### config.mk
export PLATFORM = ihp-sg13g2
export DESIGN_NAME = vlg_dist_disp
export DESIGN_NICKNAME = d
export VERILOG_FILES = /design/src/rtl/vlg_dist_disp.sv
export SDC_FILE = /design/constraint.sdc
export NUM_CORES = 1
export LEC_CHECK = 0
export ABC_AREA = 1
export BUFFER_PORTS_ARGS = -buffer_cell sg13g2_buf_1
export CORE_UTILIZATION = 30
export DETAILED_ROUTE_END_ITERATION = 7
export GPL_ROUTABILITY_DRIVEN = 0
export SLEW_MARGIN = 0
export SYNTH_ARGS = -nofsm -noshare
export SYNTH_HDL_FRONTEND = slang
export SYNTH_SLANG_ARGS = --single-unit
### constraint.sdc
create_clock -name i_clk -period 3 [get_ports i_clk]
set_clock_uncertainty 0.05 [all_clocks]
set_input_delay 0.3 -clock i_clk [delete_from_list [all_inputs] [get_ports i_clk]]
set_output_delay 0.3 -clock i_clk [all_outputs]
set_load 0.03 [all_outputs]
### src/rtl/vlg_dist_disp.sv
// vlg_dist_disp: distance to BCD (double-dabble) plus 4-digit multiplexed 7-segment scan.
// Define LEADING_ZERO_BLANK_EN to blank zero digits above the most significant non-zero digit.
module vlg_dist_disp #(
  parameter int unsigned P_SCAN_US = 1000
) (
  input  logic        i_clk,
  input  logic        i_rst_n,
  input  logic        i_clk_en,
  input  logic [13:0] i_s_mm,
  output logic [15:0] o_bcd,
  output logic [3:0]  o_sel,
  output logic [7:0]  o_seg
);
  typedef enum logic [1:0] {IDLE, SHIFT, DONE} state_t;
  state_t      state_q, state_d;
  logic [3:0]  step_q, step_d;
  logic [15:0] acc_q, acc_d, adj;
  logic [13:0] bin_q, bin_d;
  logic [15:0] bcd_q, bcd_d;
  logic [15:0] scan_q, scan_d;
  logic [1:0]  dig_q, dig_d;
  logic [3:0]  sel_q, sel_d;
  logic [7:0]  seg_q, seg_d, dec;
  logic [3:0]  nib;
  logic        wrap, blank;
  always_ff @(posedge i_clk or negedge i_rst_n)
    if (!i_rst_n) state_q <= IDLE;
    else          state_q <= state_d;
  always_comb begin
    state_d = state_q;
    case (state_q)
      IDLE:    state_d = SHIFT;
      SHIFT:   state_d = (step_q == 4'd13) ? DONE : SHIFT;
      DONE:    state_d = IDLE;
      default: state_d = IDLE;
    endcase
  end
  always_comb begin
    adj = acc_q;
    for (int k = 0; k < 4; k++)
      adj[4*k +: 4] = (acc_q[4*k +: 4] >= 4'd5) ? acc_q[4*k +: 4] + 4'd3 : acc_q[4*k +: 4];
    step_d = (state_q == SHIFT) ? step_q + 4'd1 : 4'd0;
    {acc_d, bin_d} = (state_q == IDLE)  ? {16'h0, (i_s_mm > 14'd9999) ? 14'd9999 : i_s_mm} :
                     (state_q == SHIFT) ? {adj[14:0], bin_q, 1'b0} : {acc_q, bin_q};
    bcd_d  = (state_q == DONE) ? acc_q : bcd_q;
    wrap   = i_clk_en && (scan_q == 16'(P_SCAN_US - 1));
    scan_d = wrap ? 16'd0 : i_clk_en ? scan_q + 16'd1 : scan_q;
    dig_d  = wrap ? dig_q + 2'd1 : dig_q;
    // Select and segments both derive from the registered index/value, so they move together.
    sel_d  = ~(4'b0001 << dig_q);
    nib    = bcd_q[{dig_q, 2'b00} +: 4];
    case (nib)
      4'd0:    dec = 8'hC0;
      4'd1:    dec = 8'hF9;
      4'd2:    dec = 8'hA4;
      4'd3:    dec = 8'hB0;
      4'd4:    dec = 8'h99;
      4'd5:    dec = 8'h92;
      4'd6:    dec = 8'h82;
      4'd7:    dec = 8'hF8;
      4'd8:    dec = 8'h80;
      4'd9:    dec = 8'h90;
      default: dec = 8'hFF;
    endcase
`ifdef LEADING_ZERO_BLANK_EN
    blank = (dig_q == 2'd3) ? (bcd_q[15:12] == 4'd0) :
            (dig_q == 2'd2) ? (bcd_q[15:8] == 8'd0) :
            (dig_q == 2'd1) ? (bcd_q[15:4] == 12'd0) : 1'b0;
`else
    blank = 1'b0;
`endif
    seg_d = blank ? 8'hFF : dec;
  end
  always_ff @(posedge i_clk or negedge i_rst_n)
    if (!i_rst_n) begin
      step_q <= '0;
      acc_q  <= '0;
      bin_q  <= '0;
      bcd_q  <= '0;
      scan_q <= '0;
      dig_q  <= '0;
      sel_q  <= 4'b1110;
      seg_q  <= 8'hC0;
    end else begin
      step_q <= step_d;
      acc_q  <= acc_d;
      bin_q  <= bin_d;
      bcd_q  <= bcd_d;
      scan_q <= scan_d;
      dig_q  <= dig_d;
      sel_q  <= sel_d;
      seg_q  <= seg_d;
    end
  assign o_bcd = bcd_q;
  assign o_sel = sel_q;
  assign o_seg = seg_q;
endmodule

# Yosys cells after proc, flatten, opt, wreduce, memory -nomap -nowiden
# Memories as Yosys holds them, arrays and structs flattened. A register that Yosys moved wholly into a read port is not among the register bits.
# Cells that the tools add are included.
# classes
add_sub_neg	7
mul	0
n_div	0
n_lt_le_gt_ge	5
n_eq_ne	4
shift	2
n_mux	12
bitwise	1
reduce_logical	5
# op_table
operator	count
2-to-1 mux 30 bit	2
2-to-1 mux 16 bit	2
adder 16 x 1 -> 16 bit (second input constant)	1
equality test 16 x 10 -> 1 bit (second input constant)	1
>= comparator 4 x 3 -> 1 bit (second input constant)	4
2-to-1 mux 4 bit	4
indexed part select 16 x 5 -> 4 bit	1
> comparator 14 bit (second input constant)	1
2-to-1 mux 14 bit	1
adder 4 x 2 -> 4 bit (second input constant)	3
adder 4 x 1 -> 4 bit (second input constant)	1
equality test 4 bit (second input constant)	1
inverter 4 bit	1
one-hot mux 2 bit (2 select lines)	1
nonzero test 2 bit	2
<< shifter 1 x 2 -> 4 bit (first input constant)	1
adder 3 x 2 -> 3 bit (second input constant)	1
2-to-1 mux 3 bit	1
adder 2 x 1 -> 2 bit (second input constant)	1
equality test 2 x 1 -> 1 bit (second input constant)	1
equality test 2 bit (second input constant)	1
zero test 2 bit	1
2-to-1 mux 2 bit	1
logical AND 1 bit	1
zero test 1 bit	1
# totals
register_bits	82
latchBits	0
mem_bits_rw	0
mem_bits_ro	112
inputBits	17
output_inout_bits	28
wordCells	46
memories	1
# mem_list
name	words	word_bits	read_ports	rd_clocked_by_memory_dff	wr	line	rtl
(no name shown)	16	7	1	1	0	52	case (nib)

# Depth between registers and ports, before layout
# Gate-level depths: netlist of run 1.
# logic_depth
word_depth	4
ltp_mapped	12
depth_no_buf	12

# Worst setup path after synthesis of run 1
# No wires, ideal clock.
# synth_timing
path_kind	register to register
startpoint	reg scan_q[0]
endpoint	reg scan_q[12]
setup_ps	118
arrival_ps	1004
t_required_ps	2832
setup_slack_ps	1828
path_stages_with_launch	7
path_buffers	0
synth_period_minus_slack_ps	1172
path_cell_list	dfrbpq_1 nand3_1 nor3_2 nand4_1 nor3_2 nand3_1 nor2b_1
# synth_via
elab_chain_cells	3
word_cells_on_any_way	6
cone_classes	add/sub (1); eq/ne (1); mux (2); reduce/logical (2)
# synth_lines
item	line	rtl
start: declaration	20	logic [15:0] scan_q, scan_d;
start signal: assignment	89	scan_q <= scan_d;
adder 16 x 1 -> 16 bit / equality test 16 x 10 -> 1 bit (equally long branches)	47, 46	
2-to-1 mux 16 bit / logical AND 1 bit (equally long branches)	47, 46	
2-to-1 mux 16 bit / nonzero test 2 bit (equally long branches)	--	
# Parallel ways exist; a longest one is shown, timed or not. The select of a mux whose other input is x is not followed.
# A chain may end at the register's enable or synchronous reset.

# Worst setup path in the final report of run 1
# Ends and elaborated chain as after synthesis.

==> results of run 1 <==
-- worst max-delay path, stage by stage, from the launching register on --
cell and delay [ns]:
dfrbpq_1 0.21, nand3_1 0.22, nor3_2 0.18, nand4_1 0.22
nor3_2 0.20, nand3_1 0.14, nor2b_1 0.11
-- cell families (layout without fill, tap and decap cells) --
| logic type | after synthesis | after routing | share of synthesized area (%) |
|---|---|---|---|
| buf+inv | 73 | 160 | 6.25 |
| compound gates | 99 | 99 | 14.1 |
| simple gates | 154 | 154 | 18.6 |
| flops | 81 | 81 | 59.2 |
| xor+xnor | 8 | 8 | 1.73 |
| other cells | 1 | 1 | 0.108 |
-- worst paths after layout --
path,to,slack [ns],cells after the start
setup / recovery,scan_q[12]$_DFFE_PN0P_,1.56,6
hold / removal,bin_q[12]$_DFFE_PN0P_,0.16,3
setup reg to reg,scan_q[12]$_DFFE_PN0P_,1.56,6
hold reg to reg,step_q[3]$_DFF_PN0_,0.24,1
max in group asynchronous,acc_q[7]$_DFFE_PN0P_,1.91,4
min in group asynchronous,bin_q[0]$_DFFE_PN0P_,0.30,1
-- report_power, final --
group          switching [W]  internal (W)
combinational       0.000317      0.000148
sequential         0.0000922       0.00173
clock               0.000360      0.000812
total               0.000769       0.00269
-- through the flow --
stage,utilization [%],hold WS (ns),power [W],setup WS (ns),cells
floorplan,-,0.209,0.00213,1.83,416
global placement,32.4,0.224,0.00230,1.60,471
detailed placement,32.4,0.234,0.00231,1.52,471
CTS,36.2,0.143,0.00349,1.58,503
global route,36.2,0.164,0.00358,1.40,503
finish,36.2,0.158,0.00346,1.56,503
-- sequential cells by signal, summed over array words and instances, names as in the netlist --
name and flops:
acc_q 16, o_bcd 16, scan_q 16, bin_q 14, o_seg 7, o_sel 4
step_q 4, dig_q 2, state_q 2
-- layer usage --
metal   global-route usage, %  share of wire, %
Metal5                      0             0.035
Metal4                 0.0792               2.3
Metal3                   7.97                47
Metal2                   11.3                51
-- cells in the final DEF (no fill, tap or decap), drive strengths merged --
cell	netlist	routed
nand2	72	72
a21o	4	4
nand3b	1	1
nor2b	9	9
a22oi	18	18
nor3	13	13
inv	61	76
nand2b	1	1
or2	1	1
a21oi	11	11
nand4	8	8
xnor2	6	6
tiehi	1	1
nor4	1	1
nor2	31	31
buf	12	84
nand3	15	15
o21ai	66	66
and2	2	2
xor2	2	2
dfrbpq	81	81
-- final cells by class --
cell class	count	area [um^2]
clock inverter	15	81.6
fill	1383	14000
multi-input combinational	261	2310
tie	1	7.26
inverter	61	332
sequential	81	3970
clock buffer	17	749
timing repair buffer	67	486
==> impl_results.md, run 1 <==
* Min-delay src: i_s_mm[12]
* Seq/Total Area, Yosys at 59.2%
* Synth Flop Type: dfrbpq_1
* VDD IR max at 0.00814 V
* Vias per cell at 5.91
* Layout area overhead at 18.3%
* Type of origin of the critical path: register
* Yosys warnings at 2
* Reg2reg start: scan_q[0]$_DFFE_PN0P_
* Number of H-tree levels at 4
* Largest net degree at the start of global routing at 17
* Post-DP HPWL at 9060 um
* Clock buffer depth at 2
* Post-Syn Instances at 416
* Maximum capacitance violations at 0
* Max frequency at 694 MHz
* Synth Net Count at 433
* Setup CP Type: register to register
* Commonest cells post-synth: dfrbpq_1 (81), nand2_1 (72), o21ai_1 (66)
* Final ANT Viol Nets at 0
* I/O Buffers at 43
* Failing checks: max-fanout violations
* Worst-margin pin slew at 0.347 ns
* #FFs+latches synth at 81
* Leading area contributor after synthesis: dfrbpq_1
* Placed cell areas at 7100 um^2
* # hold bufs at CTS at 0
* Mapped Area at 6700 um^2
* CTS root buffer: buf_8
* Hold Path Class: input port to register
* Clock tree sinks at 81
* Worst slew margin at 86.1%
* Setup total negative slack at 0 ns
* DIE AREA at 34000 um^2
* Initial DRC Count at 124
* Fin crit share at 48.0%
* Syn Area/Cell at 16.1 um^2
* CTS resizes at 0
* Endpoints failing setup at 0
* Rows at 39
* Total gr overflow at 0
* Post-synth top area share at 59.2%
* Tapcells at 0
* Fin area at 7930 um^2
* Vias post-DR at 2973
* Wl on Metal2 at 5880 um
* Diode count at 0
* Crit. End Element: register
* Number of global-route vias before repair at 3075
* Post-CTS Setup Repair Bufs at 0
* Leak at 920 nW
* WL per Instance at 23.0 um
* DR WL Metal3 at 5410 um
* Die H at 184 um
* Most common cell in the synthesized netlist: dfrbpq_1
* Overall routing resource usage at 4.75%
* Area of the core at 21900 um^2
* Initial Util at 30.6%
* Period minus WS final at 1.44 ns
* Metal4 wire length at 267 um
* RSZ-0062 raised after global routing: no
* Critical Path RT at 3.13 ns
* Clk slew on worst S/H paths at 0.03 ns
* Initial antenna violation count at 0
* CP Max Fanout at 5
* DRC violations left at 0
* PwrDens at 436 nW/um^2
* Top cells by area, synth: dfrbpq_1 (59%), o21ai_1 (8.9%), nand2_1 (7.8%), inv_1 (5.0%), nor2_1 (3.2%)
* Inserted Clock Buffers at 17
* Crit. Startpoint: scan_q[0]$_DFFE_PN0P_
* Synth cell types at 23
* Net count, final at 507
* Final Hold Fails at 0
* CTS tree: built
* Skew-Pair Late Insertion Delay at 0.30 ns
* Detailed Route WL at 11600 um
* Io pins at 45
* Arr. time, crit path at 1.57 ns
* Die width at 184 um
* Final Slew Violations at 0
* Share of layout cells above drive strength 1 at 3.98%
* First-pass GRT wire length at 18700 um
* Max-fanout violation count at 1
* Drt pass-1 iters at 4
* Status: finished with violations
Note: power is estimated with default switching activity, not from simulation.
==> run 2, diff against run 1 <==
--- a/config.mk
+++ b/config.mk
@@ -5,7 +5,7 @@
 export SDC_FILE = /design/constraint.sdc
 export NUM_CORES = 1
 export LEC_CHECK = 0
-export ABC_AREA = 1
+export ABC_AREA = 0
 export BUFFER_PORTS_ARGS = -buffer_cell sg13g2_buf_1
 export CORE_UTILIZATION = 30
 export DETAILED_ROUTE_END_ITERATION = 7
==> constraint.sdc (replaced) <==
create_clock -name i_clk -period 1.2 [get_ports i_clk]
set_clock_uncertainty 0.05 [all_clocks]
set_input_delay 0.12 -clock i_clk [delete_from_list [all_inputs] [get_ports i_clk]]
set_output_delay 0.12 -clock i_clk [all_outputs]
set_load 0.03 [all_outputs]
==> impl_results.md, run 2 <==
* Skew-Pair Late Insertion Delay at 0.29 ns (about the same)
* Initial Util at 30.7% (+0.11 points)
* Critical Path RT at 1.32 ns (-1.81 ns)
* Cells along the critical path: buf_2, mux4_1, buf_1, nor2b_1, a22oi_1, nand2_1
* Yosys warnings at 2 (unchanged)
* Rows at 40 (+2.6%)
* Clock tree sinks at 81 (unchanged)
* Clock buffer depth at 2 (unchanged)
* Setup total negative slack at 0 ns (unchanged)
* CP max stage delay at 0.23 ns (about the same)
* Worst-margin pin slew at 0.208 ns (-0.139 ns)
* Area of the core at 23200 um^2 (+5.5%)
* Dpl ws at 0.0197 ns (-1.51 ns)
* Leading area contributor after synthesis: dfrbpq_1
* PwrDens at 1010 nW/um^2 (+130%)
* Max frequency at 891 MHz (+28%)
* Mapped Area at 7100 um^2 (+5.9%)
* CP Max Fanout at 6 (+1)
* Psw at 0.00182 W (+140%)
* Overall routing resource usage at 4.51% (-0.24 points)
* Failing checks: max-fanout violations
* CP max stage cell: dfrbpq_1
* Period minus WS final at 1.12 ns (-0.318 ns)
* Commonest cells after routing, fill and taps aside: buf_1 (85), dfrbpq_1 (80), o21ai_1 (34), inv_1 (34), nand2_1 (32)
* Post-synth top area share at 55.9% (-3.3 points)
* Simple-Gate Fraction of Synth Area at 18.0% (-0.58 points)
* Total power at 0.00859 W (+150%)
* Maximum capacitance violations at 0 (unchanged)
* Diode count at 0 (unchanged)
* Commonest non-fill, non-tap cell in the layout: buf_1
* Vias per cell at 5.71 (-3.4%)
* Post-DP HPWL at 8880 um (-2.0%)
* Initial antenna violation count at 0 (unchanged)
* Type of origin of the critical path: register
* Drt pass-1 iters at 4 (unchanged)
* Synth cell types at 30 (+30%)
* Clk slew on worst S/H paths at 0.03 ns (about the same)
* DRC violations left at 0 (unchanged)
* Most common cell in the synthesized netlist: dfrbpq_1
* Top cells by area, synth: dfrbpq_1 (56%), mux2_1 (5.1%), o21ai_1 (4.3%), nand2_1 (3.3%), nor2b_1 (3.1%)
* Layout area overhead at 20.0%
* Post-Syn Instances at 389 (-6.5%)
* Tapcells at 0 (unchanged)
* Die H at 189 um (+2.4%)
* Setup CP Type: register to register
* Largest net degree at the start of global routing at 17 (unchanged)
* Arr. time, crit path at 1.24 ns (-0.33 ns)
* Max-fanout violation count at 1 (unchanged)
* #FFs+latches synth at 81 (unchanged)
* I/O Buffers at 43 (unchanged)
* Endpoints failing setup at 0 (unchanged)
* Detailed Route WL at 11500 um (-0.71%)
* Combinational share of power at 14.2% (+0.7 points)
* Final core occ at 36.8% (+0.62 points)
* DIE AREA at 35700 um^2 (+4.8%)
* VDD IR max at 0.00601 V (-26%)
* Largest family of logic cells by synthesized area: simple AND/OR/NAND/NOR gates
* CP bufs+invs at 2 (+2)
* Multi-input gate area at 2860 um^2 (+24%)
* Compound-Gate Fraction of Synth Area at 10.2% (-3.9 points)
* Initial DRC Count at 132 (+6.5%)
* Leak at 968 nW (+5.2%)
* Int Pwr at 0.00677 W (+150%)
* Placed cell areas at 7650 um^2 (+7.7%)
* Multiplexer area fraction after synthesis at 7.26% (+7.3 points)
* Die width at 189 um (+2.4%)
* Seq/Total Area, Yosys at 55.9% (-3.3 points)
* Setup WS post-layout at 0.0776 ns (-1.48 ns)
* Switching part of the total power at 21.2% (-1.1 points)
* WL per Instance at 23.1 um (+0.49%)
* Number of H-tree levels at 4 (unchanged)
* CTS tree: built
* Crit. End Element: register
* Fin crit share at 93.5% (+46 points)
* Share of layout cells above drive strength 1 at 6.04% (+2.1 points)
* Storage cell area at 3970 um^2 (about the same)
* Io pins at 45 (unchanged)
* Final Hold Fails at 0 (unchanged)
* Net count, final at 501 (-1.2%)
* Worst slew margin at 91.7% (+5.6 points)
* Inserted Clock Buffers at 17 (unchanged)
* Number of global-route vias before repair at 3007 (-2.2%)
* Syn Area/Cell at 18.3 um^2 (+13%)
* RSZ-0062 raised after global routing: no
* Commonest cells post-synth: dfrbpq_1 (81), o21ai_1 (34), nand2_1 (32)
* Hold Path Class: input port to register
* Post-CTS Setup Repair Bufs at 0 (unchanged)
* Synth Net Count at 406 (-6.2%)
* CP top delay family: buffers and inverters
* XOR/XNOR Fraction of Synth Area at 4.70% (+3.0 points)
* Status: finished with violations
* CTS root buffer: buf_8
* Final Slew Violations at 0 (unchanged)
* Clk pwr share at 33.8% (about the same)
* Final ANT Viol Nets at 0 (unchanged)
* First-pass GRT wire length at 18700 um (-0.23%)
* Fillers at 1450 (+4.8%)
* Fin area at 8520 um^2 (+7.4%)
* Vias post-DR at 2839 (-4.5%)
* Sequential share of power at 52.0% (-0.6 points)
* Total gr overflow at 0 (unchanged)
* Synth Flop Type: dfrbpq_1
[run 2: changes by cell type in the layout (fill, tap and decap cells not counted), sizes merged, moves of 6 or more]
cell / delta
xnor2: +8
mux2: +20
buf: +27
or2: +11
o21ai: -32
inv: -42
a21oi: +8
nor2b: +15
nand3: -8
nand2b: +16
nor3: -6
nand2: -40
xor2: +7
[run 2: metal layers]
layer   wire length, um  up-vias  track usage [%]  part of all wire, %
Metal1                -     1590                -                    -
Metal2             6380     1221             11.3                   56
Metal3             5020       26             7.18                   44
Metal4               84        2           0.0376                 0.73
Metal5                2        -                0                0.017
[run 2: per-stage QoR]
| stage | cells | hold slack [ns] |
|---|---|---|
| floorplan | 389 | 0.143 |
| global placement | 463 | 0.227 |
| detailed placement | 463 | 0.230 |
| CTS | 497 | 0.0161 |
| global route | 497 | 0.0195 |
| finish | 497 | 0.0299 |
[run 2: layout make-up]
type	instances	area share (%)
flip-flops and latches	81	46.6
multi-input cells	268	33.5
repair buffers	96	8.82
clock buffers	17	8.80
inverters	19	1.21
clock inverters	15	0.958
tie cells	1	0.0852
[run 2: cells by family after synthesis]
family / Yosys count
and+or+nand+nor: 147
DFF: 81
AOI/OAI and AO/OA: 74
buffers and inverters: 39
muxes: 24
xor gates and xnor gates: 23
other: 1
[run 2: worst reg2reg max path, stage by stage (launching register included)]
cell and delay, ns:
dfrbpq_1 0.23, buf_2 0.14, mux4_1 0.19, buf_1 0.13
nor2b_1 0.11, a22oi_1 0.10, nand2_1 0.05
[run 2: final timing paths]
check	from	end	slack [ns]	cells past startpoint
worst max-delay path	dig_q[0]$_DFFE_PN0P_	o_seg[0]$_DFF_PN0_	0.08	6
worst min-delay path	i_s_mm[12]	bin_q[12]$_DFFE_PN0P_	0.03	3
worst max register to register	dig_q[0]$_DFFE_PN0P_	o_seg[0]$_DFF_PN0_	0.08	6
worst min register to register	bin_q[8]$_DFFE_PN0P_	bin_q[8]$_DFFE_PN0P_	0.24	2
max in group asynchronous	i_rst_n	o_bcd[10]$_DFFE_PN0P_	0.64	3
min in group asynchronous	i_rst_n	o_sel[2]$_DFF_PN1_	0.05	2
[run 2: power by group through the flow]
stage	Sequential (W)	Clock (W)	Combinational, W
after floorplan	0.00475	0	0.000528
after global placement	0.00451	0	0.00121
after detailed placement	0.00452	0	0.00124
after CTS	0.00449	0.00296	0.00124
after global routing	0.00452	0.00309	0.00134
final	0.00447	0.00291	0.00122
[run 2: what timing repair did]
action                     CTS  global route
resized for setup            0             3
hold buffers                 2             0
hold endpoints to repair     2             0
setup endpoints to repair    0             7
==> run 3, diff against run 2 <==
--- a/config.mk
+++ b/config.mk
@@ -7,9 +7,13 @@
 export LEC_CHECK = 0
 export ABC_AREA = 0
 export BUFFER_PORTS_ARGS = -buffer_cell sg13g2_buf_1
+export CELL_PAD_IN_SITES_DETAIL_PLACEMENT = 0
+export CELL_PAD_IN_SITES_GLOBAL_PLACEMENT = 1
+export CORE_MARGIN = 20
 export CORE_UTILIZATION = 30
 export DETAILED_ROUTE_END_ITERATION = 7
 export GPL_ROUTABILITY_DRIVEN = 0
+export PLACE_DENSITY_LB_ADDON = 0.1
 export SLEW_MARGIN = 0
 export SYNTH_ARGS = -nofsm -noshare
 export SYNTH_HDL_FRONTEND = slang
==> constraint.sdc (replaced) <==
create_clock -name i_clk -period 1.08 [get_ports i_clk]
set_clock_uncertainty 0.05 [all_clocks]
set_input_delay 0.108 -clock i_clk [delete_from_list [all_inputs] [get_ports i_clk]]
set_output_delay 0.108 -clock i_clk [all_outputs]
set_load 0.03 [all_outputs]
==> impl_results.md, run 3 (synthesis gave the netlist of run 2 again) <==
* Status: finished with violations
* Failing checks: max-fanout violations
* Inserted Clock Buffers at 17 (unchanged)
* CP Max Fanout at 4 (-2)
* CP top delay family: simple AND/OR/NAND/NOR gates
* Tapcells at 0 (unchanged)
* DR WL Metal3 at 5890 um (+17%)
* Worst setup path end: scan_q[11]$_DFFE_PN0P_
* Drt pass-1 iters at 4 (unchanged)
* Number of global-route vias before repair at 3194 (+6.2%)
* FF-to-FF End: scan_q[11]$_DFFE_PN0P_
* Initial antenna violation count at 0 (unchanged)
* Layout area overhead at 25.7%
* Fin area at 8930 um^2 (+4.8%)
* Crit. Startpoint: scan_q[6]$_DFFE_PN0P_
* Metal4 wire length at 53 um (-37%)
* RSZ-0062 raised after global routing: yes
* DRC violations left at 0 (unchanged)
* Commonest non-fill, non-tap cell in the layout: buf_1
* Detailed Route WL at 12600 um (+9.4%)
* Cells along the critical path: nand4_1, buf_2, nor4_2, buf_1, nand2_2, xnor2_1
* CTS root buffer: buf_8
* First-pass GRT wire length at 20200 um (+7.9%)
* Placed cell areas at 7920 um^2 (+3.6%)
* I/O Buffers at 43 (unchanged)
* Overall routing resource usage at 4.77% (+0.27 points)
* Io pins at 45 (unchanged)
* CTS tree: built
* Leak at 904 nW (-6.5%)
* CP max stage cell: nor4_2
* Register-to-register setup slack at 0.003 ns (-0.07 ns)
* Worst R2R Path Depth at 6 (unchanged)
* Wl on Metal2 at 6620 um (+3.7%)
* Max-fanout violation count at 1 (unchanged)
* Clock buffer depth at 2 (unchanged)
* Type of origin of the critical path: register
* Dpl ws at -0.000819 ns (-0.0205 ns)
* Period minus WS final at 1.08 ns (-0.0456 ns)
* Worst slew margin at 87.3% (-4.4 points)
* Setup WS post-layout at 0.00315 ns (-0.0744 ns)
* Max frequency at 929 MHz (+4.2%)
* Arr. time, crit path at 1.20 ns (-0.04 ns)
* DIE AREA at 37600 um^2 (+5.4%)
* Vias per cell at 5.64 (-1.2%)
* Initial DRC Count at 99 (-25%)
* Post-DP HPWL at 9430 um (+6.2%)
* Skew-Pair Late Insertion Delay at 0.30 ns (about the same)
* Number of H-tree levels at 4 (unchanged)
* Final Slew Violations at 0 (unchanged)
* Rows at 39 (-2.5%)
* PwrDens at 1090 nW/um^2 (+8.0%)
* CP max stage delay at 0.19 ns (-0.04 ns)
* Final ANT Viol Nets at 0 (unchanged)
* Maximum capacitance violations at 0 (unchanged)
* Crit. End Element: register
* Total gr overflow at 0 (unchanged)
* Diode count at 0 (unchanged)
* Critical Path RT at 1.21 ns (-0.11 ns)
* Fin crit share at 99.7% (+6.2 points)
* VDD IR max at 0.0258 V (+330%)
* WL per Instance at 23.8 um (+2.9%)
* Share of layout cells above drive strength 1 at 9.47% (+3.4 points)
* Net count, final at 532 (+6.2%)
* Levels on crit path at 6 (unchanged)
* Die H at 194 um (+2.6%)
* Clk slew on worst S/H paths at 0.03 ns (about the same)
* Endpoints failing setup at 0 (unchanged)
* Setup CP Type: register to register
* Clock tree sinks at 81 (unchanged)
* Largest net degree at the start of global routing at 17 (unchanged)
* Worst-margin pin slew at 0.319 ns (+0.111 ns)
* Vias post-DR at 2980 (+5.0%)
* Fillers at 1437 (-0.90%)
* Initial Util at 31.4% (+0.69 points)
* Die width at 194 um (+2.6%)
* CP bufs+invs at 2 (unchanged)
* Commonest cells after routing, fill and taps aside: buf_1 (99), dfrbpq_1 (79), o21ai_1 (34), inv_1 (34), nand2_1 (30)
* Reg2reg start: scan_q[6]$_DFFE_PN0P_
* Final Hold Fails at 0 (unchanged)
* Area of the core at 22600 um^2 (-2.2%)
* Hold Path Class: input port to register
run 3: changes by cell type in the layout (fill, tap and decap cells not counted), moves of 4 or more:
cell / previous run / this run
buf_2: 7 / 11
buf_4: 1 / 7
buf_8: 2 / 7
buf_1: 85 / 99
run 3: through the flow:
step	power [W]	std cells	hold WS [ns]	util, %	TNS (ns)
3_5_place_dp	0.00648	483	0.224	35.0	-0.000937
4_1_cts	0.00982	522	0.0104	39.0	0
2_1_floorplan	0.00586	389	0.131	-	0
3_3_place_gp	0.00648	483	0.227	35.0	0
5_1_grt	0.0102	528	0.0277	39.4	-0.428
6_report	0.00973	528	0.0188	39.4	0
run 3: power breakdown:
group / internal [W] / switching [W]
Sequential: 0.00474 / 0.000197
Clock: 0.00226 / 0.00100
Combinational: 0.000645 / 0.000884
run 3: worst min path at each step:
stage | from | to | slack [ns] | cells past startpoint
after floorplan | i_clk_en | scan_q[0]$_DFFE_PN0P_ | 0.13 | 1
after detailed placement | scan_q[15]$_DFFE_PN0P_ | scan_q[15]$_DFFE_PN0P_ | 0.22 | 1
after global routing | i_s_mm[4] | bin_q[4]$_DFFE_PN0P_ | 0.03 | 4
after global placement | bin_q[0]$_DFFE_PN0P_ | bin_q[0]$_DFFE_PN0P_ | 0.23 | 2
after CTS | i_s_mm[7] | bin_q[7]$_DFFE_PN0P_ | 0.01 | 4
final | i_s_mm[7] | bin_q[7]$_DFFE_PN0P_ | 0.02 | 4
run 3: layout make-up:
cell class	count	area (um^2)	share of cell area, %
sequential	81	3970	44.5
multi-input combinational	268	2880	32.3
timing repair buffer	127	1130	12.6
clock buffer	17	749	8.40
inverter	19	103	1.16
clock inverter	15	81.6	0.915
tie	1	7.26	0.0813
run 3: worst reg2reg max path, stage by stage, from the launching register on:
cell      delay (ns)
dfrbpq_1        0.18
nand4_1         0.14
buf_2           0.12
nor4_2          0.19
buf_1           0.13
nand2_2         0.05
xnor2_1         0.10
run 3: repair_timing:
action	CTS	global route
gates resized for setup	2	9
cloned	0	0
hold endpoints to repair	4	0
setup buffers	3	7
pin swaps	0	9
endpoints found under the setup margin	2	15
hold buffers	4	0
run 3: per-layer routing:
metal   global-route usage [%]  part of all wire [%]  up-vias
Metal3                    8.00                    47       13
Metal4                       0                  0.42        0
Metal1                       -                     -     1651
Metal5                       0                     0        -
Metal2                    11.4                    53     1316
